### config.mk
export PLATFORM = asap7
export DESIGN_NAME = obstacle_guard
export DESIGN_NICKNAME = d
export VERILOG_FILES = /design/src/rtl/guard_pkg.sv /design/src/rtl/tick_gen.sv /design/src/rtl/obstacle_guard.sv
export SDC_FILE = /design/constraint.sdc
export NUM_CORES = 1
export LEC_CHECK = 0
export BUFFER_PORTS_ARGS = -buffer_cell BUFx2_ASAP7_75t_R
export CAP_MARGIN = 20
export CORE_MARGIN = 1
export CORE_UTILIZATION = 60
export CORNER = TC
export DETAILED_ROUTE_END_ITERATION = 8
export PLACE_DENSITY = 0.85
export SYNTH_ARGS = -nofsm -noshare
export SYNTH_HDL_FRONTEND = slang
export SYNTH_SLANG_ARGS = --single-unit
export TNS_END_PERCENT = 1
### constraint.sdc
# times in ps, capacitances in fF
create_clock -name clk_50M -period 800 [get_ports clk_50M]
set_input_delay 200 -clock clk_50M [delete_from_list [all_inputs] [get_ports clk_50M]]
set_output_delay 200 -clock clk_50M [all_outputs]
set_load 2 [all_outputs]
### src/rtl/guard_pkg.sv
// Shared constants for the obstacle guard: FSM state encoding, duty width/ceiling,
// and a small min() helper used by the duty gate.
package guard_pkg;
  localparam int DUTY_W    = 8;
  localparam int NUM_LANES = 2;
  localparam logic [DUTY_W-1:0] DUTY_MAX = 8'd255;

  typedef enum logic [1:0] {
    RUN       = 2'd0,
    RAMP_DOWN = 2'd1,
    HOLD      = 2'd2,
    RAMP_UP   = 2'd3
  } guard_state_e;

  function automatic logic [DUTY_W-1:0] duty_min(input logic [DUTY_W-1:0] a,
                                                 input logic [DUTY_W-1:0] b);
    return (a < b) ? a : b;
  endfunction
endpackage

### src/rtl/tick_gen.sv
// Free-running divider: one-cycle tick every TICK_DIV clocks, first tick
// TICK_DIV cycles after reset release.
module tick_gen #(
  parameter int TICK_DIV = 500000
) (
  input  logic clk_50M,
  input  logic rst,
  output logic tick
);
  localparam int CW = (TICK_DIV > 1) ? $clog2(TICK_DIV) : 1;
  localparam logic [CW-1:0] LAST = CW'(TICK_DIV - 1);

  logic [CW-1:0] cnt;

  assign tick = (cnt == LAST);

  always_ff @(posedge clk_50M) begin
    if (rst)       cnt <= '0;
    else if (tick) cnt <= '0;
    else           cnt <= cnt + 1'b1;
  end
endmodule

### src/rtl/obstacle_guard.sv
// Debounces the near-obstacle flag on a slow tick and ramps a shared duty limit
// down to zero / back up, clamping both motor duty commands to that limit.
module obstacle_guard
  import guard_pkg::*;
#(
  parameter int TICK_DIV   = 500000,
  parameter int CONFIRM    = 3,
  parameter int RELEASE    = 20,
  parameter int RAMP_STEP  = 8,
  parameter int HOLD_TICKS = 50
) (
  input  logic              clk_50M,
  input  logic              rst,
  input  logic              d_val,
  input  logic [DUTY_W-1:0] l_duty_in,
  input  logic [DUTY_W-1:0] r_duty_in,
  output logic [DUTY_W-1:0] l_duty_out,
  output logic [DUTY_W-1:0] r_duty_out,
  output logic              obstacle,
  output logic              stopped,
  output logic [1:0]        state_dbg
);
  localparam logic [3:0]        CONF_C = 4'(CONFIRM);
  localparam logic [7:0]        REL_C  = 8'(RELEASE);
  localparam logic [7:0]        HOLD_C = 8'(HOLD_TICKS);
  localparam logic [DUTY_W:0]   STEP9  = (DUTY_W+1)'(RAMP_STEP);

  logic tick;
  logic [3:0] near_cnt;
  logic [7:0] clear_cnt;
  logic [7:0] hold_cnt;
  logic [DUTY_W-1:0] limit, limit_nxt;
  logic [DUTY_W:0]   dn9, up9;
  guard_state_e state, state_nxt;

  tick_gen #(.TICK_DIV(TICK_DIV)) u_tick (
    .clk_50M (clk_50M),
    .rst     (rst),
    .tick    (tick)
  );

  // obstacle flips on the same edge its qualifying counter reaches threshold
  always_ff @(posedge clk_50M) begin
    if (rst) begin
      near_cnt  <= '0;
      clear_cnt <= '0;
      obstacle  <= 1'b0;
    end else if (tick) begin
      if (d_val) begin
        clear_cnt <= '0;
        if (near_cnt < CONF_C)        near_cnt <= near_cnt + 1'b1;
        if (near_cnt >= CONF_C - 1'b1) obstacle <= 1'b1;
      end else begin
        near_cnt <= '0;
        if (clear_cnt < REL_C)        clear_cnt <= clear_cnt + 1'b1;
        if (clear_cnt >= REL_C - 1'b1) obstacle <= 1'b0;
      end
    end
  end

  always_ff @(posedge clk_50M) begin
    if (rst) begin
      state   <= RUN;
      limit   <= DUTY_MAX;
      stopped <= 1'b0;
    end else begin
      state   <= state_nxt;
      limit   <= limit_nxt;
      stopped <= (state_nxt == HOLD);
    end
  end

  // hold_cnt sits at zero outside HOLD, so it is already cleared on entry
  always_ff @(posedge clk_50M) begin
    if (rst)                              hold_cnt <= '0;
    else if (state != HOLD)               hold_cnt <= '0;
    else if (tick && hold_cnt < HOLD_C)   hold_cnt <= hold_cnt + 1'b1;
  end

  assign dn9 = {1'b0, limit} - STEP9;
  assign up9 = {1'b0, limit} + STEP9;

  always_comb begin
    state_nxt = state;
    limit_nxt = limit;
    unique case (state)
      RUN: begin
        limit_nxt = DUTY_MAX;
        if (obstacle) state_nxt = RAMP_DOWN;
      end
      RAMP_DOWN: begin
        if (tick) begin
          limit_nxt = dn9[DUTY_W] ? '0 : dn9[DUTY_W-1:0];
          if (dn9[DUTY_W] || dn9[DUTY_W-1:0] == '0) state_nxt = HOLD;
        end
      end
      HOLD: begin
        limit_nxt = '0;
        if (hold_cnt == HOLD_C && !obstacle) state_nxt = RAMP_UP;
      end
      RAMP_UP: begin
        // the up-step still applies on a tick even when leaving for RAMP_DOWN
        if (tick) limit_nxt = up9[DUTY_W] ? DUTY_MAX : up9[DUTY_W-1:0];
        if (obstacle)                           state_nxt = RAMP_DOWN;
        else if (tick && limit_nxt == DUTY_MAX) state_nxt = RUN;
      end
      default: begin
        state_nxt = RUN;
        limit_nxt = DUTY_MAX;
      end
    endcase
  end

  logic [NUM_LANES-1:0][DUTY_W-1:0] duty_in, duty_q;
  assign duty_in = {r_duty_in, l_duty_in};

  for (genvar i = 0; i < NUM_LANES; i++) begin : g_lane
    always_ff @(posedge clk_50M) begin
      if (rst) duty_q[i] <= '0;
      else     duty_q[i] <= duty_min(duty_in[i], limit);
    end
  end

  assign l_duty_out = duty_q[0];
  assign r_duty_out = duty_q[1];
  assign state_dbg  = state;
endmodule

==> results by group, run 1 <==
Worst setup path
  – Setup slack, reg-to-reg: 404 ps
  – Critical path cell sequence: INVx1 > BUFx2
  – Worst EP required: 600 ps
  – R2r worst-path depth: 7
  – Reg2reg end: hold_cnt[3]$_SDFFE_PP0P_
  – Slowest-stage cell, CP: DFFHQNx1
  – Worst reg2reg path startpoint: u_tick.cnt[3]$_SDFF_PP0_
  – Type of destination of the critical path: output port
  – Max incr delay on CP: 101 ps
  – Critical path class: reg2out
  – Maximum fanout along the worst path: 15
  – CP startpoint kind: flop
  – CP arrival: 256 ps

Die
  – Die X: approximately 11 microns
  – I/O pin count: 39
  – Die height: 11.22 microns
  – Full die area: around 130 sq um
  – Core Box Area: between 80 and 90 sq um
  – Starting Density: between 60% and 70%
  – Row count: 33

Drt
  – Routed WL: ~800 microns
  – Iter 0 DRT Violations: 133
  – Wirelength per Cell: 1.627 microns
  – Via/cell ratio: a little under 7
  – Vias: 3465
  – Drt drc: 0
  – Remaining antenna violation count: 0
  – DR pass1 iterations: 3

Clocking
  – Clk sinks: 67
  – H-tree levels: 3
  – CTS buffer count: 9
  – Post-CTS sizing: 0
  – CTS root buf: BUFx2
  – CTS tree: built
  – CTS Hold Bufs: 0
  – Post-CTS setup buffers: 0
  – Clock Pin Slew Worst Setup and Hold Paths: around 36 ps
  – Worst-skew pair later-pin latency: 65 ps
  – Clock Path Buffers: 2

Power and ir drop
  – Max IR drop VDD: 1.409 mV
  – Sequential power share: 56.3%
  – Switch share: 23.82%
  – Net Sw Power: 42.52 uW
  – Power Dens Cells: 3199 nW/um^2
  – Combinational share of power: 7.0%
  – Int Pwr: 135.9 uW
  – P_leak: 50.28 nW
  – Clock share of power: 36.7%

Timing
  – # setup viols final: 0
  – Fin Hold WS: 52.19 ps
  – Post-Route Setup TNS: 0 ps
  – RSZ-0062 raised after global routing: false
  – Worst-Margin Slew: 179.5 ps
  – Skew final: 7.091 ps
  – Max Fclk: around 2200 MHz
  – Period utilisation layout: 57.06%
  – Slew Viols, Final: 0
  – Hold Violations, Final: 0
  – Final min period: 456.5 ps
  – Max_slew headroom: 43.89%

GRT
  – Pin count of the biggest net entering global routing: 27
  – First-pass GRT wire length: 1324 microns
  – Gr usage total: roughly 8%
  – Number of global-route vias before repair: 3214
  – Total gr overflow: 0

Synthesis
  – Sequential element share of the synthesized area: 38.26%
  – Syn Inst Count: 400
  – Avg Cell Area, Syn: 0.1276 sq um
  – YS warnings: 1
  – Post-synthesis sequential element count: 67
  – Count of cell types in the netlist: 36
  – Syn Nets: 419
  – Syn Std Cell Area: 51.06 sq um

Cells and area
  – Layout Cells excl Fill: 499
  – Area Growth Syn to Fin: 9.252%
  – Share of cells above drive strength 1: 31.64%
  – Number of inserted diodes: 0
  – Final Net Count: about 450

Hold path
  – Hold EP: clear_cnt[6]$_SDFFE_PP0P_
  – Hold Path Class: reg2reg
  – Hold depth: 1
  – Hold Path Origin: clear_cnt[6]$_SDFFE_PP0P_

Placement
  – IO Port Bufs: 38
  – GP Congestion: 0.5599
  – HPWL after DPL: 581.7 microns
  – Placed Instances: 483

Flow run
  – Max-cap check violation count: 0

Outcome
  – Outcome: finished clean
## state kept, by name, indices dropped and copies added, names as in the netlist
name and cells:
r_duty_out 8, hold_cnt 8, obstacle 1, limit 8, stopped 1, clear_cnt 8, near_cnt 4, state_dbg 2
l_duty_out 8, u_tick.cnt 19
## area by class of cell
type	count	area (sq um)
Tap cell	66	1.925
Sequential cell	67	19.54
Multi-Input combinational cell	276	28.40
Clock buffer	13	1.356
Timing Repair Buffer	38	2.770
Inverter	36	1.575
Fill cell	415	26.01
Clock inverter	3	0.2187
## synth_stat cells (all sizes together)
library cell	n	area, sq um
AND3	34	2.974
AND5	4	0.4666
OA21	23	2.347
OR5	3	0.3499
NOR3	1	0.1604
DFFHQN	67	19.54
OA22	1	0.1458
AO21	21	1.837
NAND3	3	0.4811
XNOR2	3	0.4957
OA211	5	0.5832
OR4	10	1.021
OR2	13	1.137
AND2	25	2.245
MAJ	4	0.5249
OAI21	7	0.8165
NAND2	23	2.012
OA222	1	0.1750
XOR2	3	0.4811
AO32	1	0.1166
NOR2	32	2.858
AO31	4	0.9331
AO221	5	0.7290
BUF	21	1.545
AND4	6	0.6124
OR3	25	2.187
AOI21	9	1.050
AOI211	5	0.8748
OAI22	2	0.2916
INV	36	1.575
AO211	1	0.2333
AO22	2	0.2624
## layout by cell type, fill, tap and decap left out, types with 2 or more instances in the layout
| cell type | Yosys | layout |
|---|---|---|
| OR2x2 | 13 | 13 |
| XNOR2x2 | 2 | 2 |
| AOI21x1 | 9 | 9 |
| BUFx2 | 20 | 49 |
| NAND3x1 | 3 | 3 |
| OAI22x1 | 2 | 2 |
| INVx1 | 36 | 36 |
| OR5x1 | 3 | 3 |
| AO31x2 | 4 | 4 |
| NOR2x1 | 31 | 31 |
| AND2x2 | 24 | 24 |
| OR3x1 | 25 | 25 |
| NAND2x1 | 23 | 23 |
| OA21x2 | 23 | 23 |
| AND3x1 | 34 | 34 |
| OA211x2 | 5 | 5 |
| AOI211x1 | 5 | 5 |
| AO21x1 | 21 | 21 |
| AO221x1 | 5 | 5 |
| INVx3 | 0 | 3 |
| MAJx2 | 4 | 4 |
| AND5x1 | 4 | 4 |
| OR4x1 | 10 | 10 |
| XOR2x2 | 3 | 3 |
| AND4x1 | 6 | 6 |
| OAI21x1 | 7 | 7 |
| AO22x1 | 2 | 2 |
| DFFHQNx1 | 67 | 67 |
## power groups by stage
stage | clock (mW) | sequential (mW) | combinational (mW)
after floorplan | 0 | 0.105 | 0.00843
after global placement | 0 | 0.105 | 0.0125
after detailed placement | 0 | 0.105 | 0.0126
after CTS | 0.0659 | 0.100 | 0.0126
after global routing | 0.0687 | 0.100 | 0.0132
final | 0.0654 | 0.100 | 0.0126
## critical path, delay by kind of cell (launching register included)
kind     cells  cell delay (ps)
buf+inv      2               90
flops        1              101
## logic make-up (layout without fill, tap and decap cells)
group	Yosys count	in the layout	share of synthesized area, %
xor+xnor	6	6	1.913
fa+ha+maj	4	4	1.028
buf+inv	57	90	6.111
compound gates	87	87	20.36
simple gates	179	179	32.32
flops	67	67	38.26
## through the flow
stage / setup WS, ps / area, sq um / utilization, % / total power [mW]
final: 343.5 / 55.78 / 68.20 / 0.1785
after detailed placement: 344.0 / 54.21 / 66.27 / 0.1175
after global routing: 330.0 / 55.78 / 68.20 / 0.1824
after global placement: 348.1 / 54.21 / 66.27 / 0.1173
after CTS: 343.8 / 55.78 / 68.20 / 0.1790
after floorplan: 378.7 / 51.06 / - / 0.1132
## worst max path at each step
stage,start,to,depth (start not counted)
3_5_place_dp,r_duty_in[0],r_duty_out[5]$_SDFF_PP0_,8
5_1_grt,state_dbg[1]$_SDFF_PP0_,state_dbg[1],2
4_1_cts,state_dbg[1]$_SDFF_PP0_,state_dbg[1],2
2_1_floorplan,r_duty_in[0],r_duty_out[5]$_SDFF_PP0_,8
6_report,state_dbg[1]$_SDFF_PP0_,state_dbg[1],2
3_3_place_gp,r_duty_in[0],r_duty_out[6]$_SDFF_PP0_,8
## metal layers
layer  vias up  part of all wire (%)  track usage [%]  wire length (microns)
M7           -                     0                0                      0
M6           0                     0                0                      0
M5           0                   2.3            2.078                     19
M4          24                   9.1            2.808                     74
M3         169                    51            17.30                    414
M2        1830                    37            16.69                    304
M1        1442                     -                -                      -
No activity file was read; power rests on OpenSTA's default activity.
==> run 2, diff against run 1 <==
Settings changed: CORE_UTILIZATION 60 to 59, PLACE_DENSITY 0.85 to 0.84.
Clock period 800 ps to 470 ps, I/O delays scaled along.
==> run 2 against run 1 <==
Effect of this change:
- non-clock buffer count is 3 higher
- sequential cell count did not move
- clock-buffer cell count rose by 1
- critical path depth up 5
- sequential share of layout area down 0.51 points
- worst hold slack lost 0.12 ps
- cell count up 0.80%
- combinational power up 72%
- sequential power up 71%
==> results by group, run 2 (synthesis results as in run 1) <==
Drt
  – Vias: 3556 (+2.6%)
  – Via/cell ratio: 7.070 (+1.8%)
  – M4 wire length: 65 microns (-12%)
  – Remaining antenna violation count: 0 (unchanged)
  – Routed WL: 863 microns (+6.3%)
  – Iter 0 DRT Violations: 76 (-43%)
  – Drt drc: 0 (unchanged)
  – Wirelength per Cell: 1.716 microns (+5.4%)
  – M2 wire length: 330 microns (+8.6%)
  – DR pass1 iterations: 4 (+1)
  – M3 Wirelength: 441 microns (+6.5%)

Worst setup path
  – Critical path cell sequence: OR5x1 > NOR3x1 > NAND3x1 > OR5x1 > OR2x2 > XOR2x2 > AND2x2
  – Worst EP required: 524 ps (-76 ps)
  – CP arrival: 444 ps (+187 ps)
  – Type of destination of the critical path: flop
  – Max incr delay on CP: 74 ps (-27 ps)
  – Delay-heaviest family, CP: simple AND/OR/NAND/NOR gates
  – Critical path class: reg2reg
  – Buffer and inverter count on the worst path: 0 (-2)
  – CP startpoint kind: flop
  – CP dominant cell by count: OR5x1
  – Slowest-stage cell, CP: DFFHQNx1
  – Maximum fanout along the worst path: 16 (+1)

Power and ir drop
  – Tot Pwr: 335.4 uW (+88%)
  – P_leak: 51.75 nW (+2.9%)
  – Max IR drop VDD: 1.652 mV (+17%)
  – Power Dens Cells: 5925 nW/um^2 (+85%)

Cells and area
  – Layout Cells excl Fill: 503 (+0.80%)
  – # fillers: 431 (+3.9%)
  – Reg with most FFs: u_tick.cnt
  – Number of inserted diodes: 0 (unchanged)
  – Post-layout instance area: 56.61 sq um (+1.5%)
  – Max reg flops: 19 (unchanged)
  – Area Growth Syn to Fin: 10.88%
  – Share of cells above drive strength 1: 31.95% (+0.31 points)
  – Commonest non-fill, non-tap cells in the layout: DFFHQNx1, BUFx2, INVx1
  – Commonest non-fill, non-tap cell in the layout: DFFHQNx1
  – Final core occ: 66.79% (-1.4 points)
  – Final Net Count: 450 (+0.67%)

Timing
  – Max_slew headroom: 57.60% (+14 points)
  – Fin Hold WS: 52.07 ps (-0.1242 ps)
  – Post-Route Setup TNS: 0 ps (unchanged)
  – Worst-Margin Slew: 135.7 ps (-43.87 ps)
  – RSZ-0062 raised after global routing: false
  – # setup viols final: 0 (unchanged)
  – Final worst slack: 80.70 ps (-262.8 ps)
  – Final min period: 389.3 ps
  – Skew final: 6.918 ps (-0.1731 ps)
  – Slew Viols, Final: 0 (unchanged)
  – Max Fclk: about 2600 MHz
  – Period utilisation layout: 82.83%
  – Hold Violations, Final: 0 (unchanged)

Clocking
  – Clk sinks: 67 (unchanged)
  – Post-CTS sizing: 0 (unchanged)
  – H-tree levels: 3 (unchanged)
  – Clock Path Buffers: 2 (unchanged)
  – Post-CTS setup buffers: 0 (unchanged)
  – CTS buffer count: 9 (unchanged)
  – CTS root buf: BUFx2
  – CTS Hold Bufs: 0 (unchanged)
  – CTS tree: built
  – Clock Pin Slew Worst Setup and Hold Paths: 34 ps (-2 ps)
  – Worst-skew pair later-pin latency: 65 ps (about the same)

Placement
  – DP Worst Slack: 83.77 ps (-260.2 ps)
  – IO Port Bufs: 38 (unchanged)
  – HPWL after DPL: 628.6 microns (+8.1%)
  – Placed Instances: 488 (+1.0%)
  – Post-DP Area: 54.53 sq um (+0.59%)
  – GP Congestion: 0.5610 (+0.20%)

Die
  – Die height: 11.30 microns (+0.69%)
  – Full die area: 127.7 sq um (+1.4%)
  – I/O pin count: 39 (unchanged)
  – Starting Density: 60.23% (-2.2 points)
  – Die X: 11.30 microns (+0.69%)
  – Core Box Area: 84.77 sq um (+3.6%)
  – Row count: 34 (+3.0%)

GRT
  – Pin count of the biggest net entering global routing: 18 (-33%)
  – Total gr overflow: 0 (unchanged)
  – First-pass GRT wire length: 1436 microns (+8.5%)
  – Gr usage total: 8.680% (+0.65 points)
  – Number of global-route vias before repair: 3342 (+4.0%)

Outcome
  – Outcome: finished clean

Hold path
  – Hold Path Class: reg2reg

Flow run
  – Max-cap check violation count: 0 (unchanged)
==> run 2: cell count changes in the layout (fill, tap and decap cells not counted), sizes merged <==
| cell | previous run | this run |
|---|---|---|
| INV | 39 | 37 |
| BUF | 51 | 55 |
==> run 2: cell type report <==
class                   count  area [sq um]  area share (%)
flip-flops and latches     67         19.54           34.51
clock inverters             1       0.07290          0.1288
clock buffers              14         2.012           3.554
inverters                  36         1.575           2.781
well taps                  68         1.983           3.502
repair buffers             41         3.033           5.357
multi-input cells         276         28.40           50.17
==> run 2: worst paths after layout <==
kind         cells past startpoint                         to  slack [ps]                      start
max                              7   hold_cnt[3]$_SDFFE_PP0P_          81   u_tick.cnt[0]$_SDFF_PP0_
min                              1  clear_cnt[6]$_SDFFE_PP0P_          52  clear_cnt[6]$_SDFFE_PP0P_
max reg2reg                      7   hold_cnt[3]$_SDFFE_PP0P_          81   u_tick.cnt[0]$_SDFF_PP0_
min reg2reg                      1  clear_cnt[6]$_SDFFE_PP0P_          52  clear_cnt[6]$_SDFFE_PP0P_
==> run 2: where the power goes <==
group / internal, mW / leakage (nW) / switching (mW) / total [mW]
Clock: 0.0818 / 2.81 / 0.0609 / 0.143
Sequential: 0.170 / 14.8 / 0.00144 / 0.171
Combinational: 0.0111 / 34.2 / 0.0105 / 0.0217
==> run 2: worst register-to-register path: stages, from the launching register on <==
cell and delay, ps:
DFFHQNx1 74, OR5x1 69, NOR3x1 28, NAND3x1 51
OR5x1 69, OR2x2 35, XOR2x2 35, AND2x2 19
==> run 2: metal layers <==
metal | GRT usage [%] | part of all wire (%) | up-vias
M1 | - | - | 1448
M7 | 0 | 0 | -
M2 | 18.62 | 38 | 1918
M4 | 2.357 | 7.5 | 27
M3 | 18.09 | 51 | 161
M6 | 0 | 0 | 0
M5 | 3.217 | 2.9 | 2
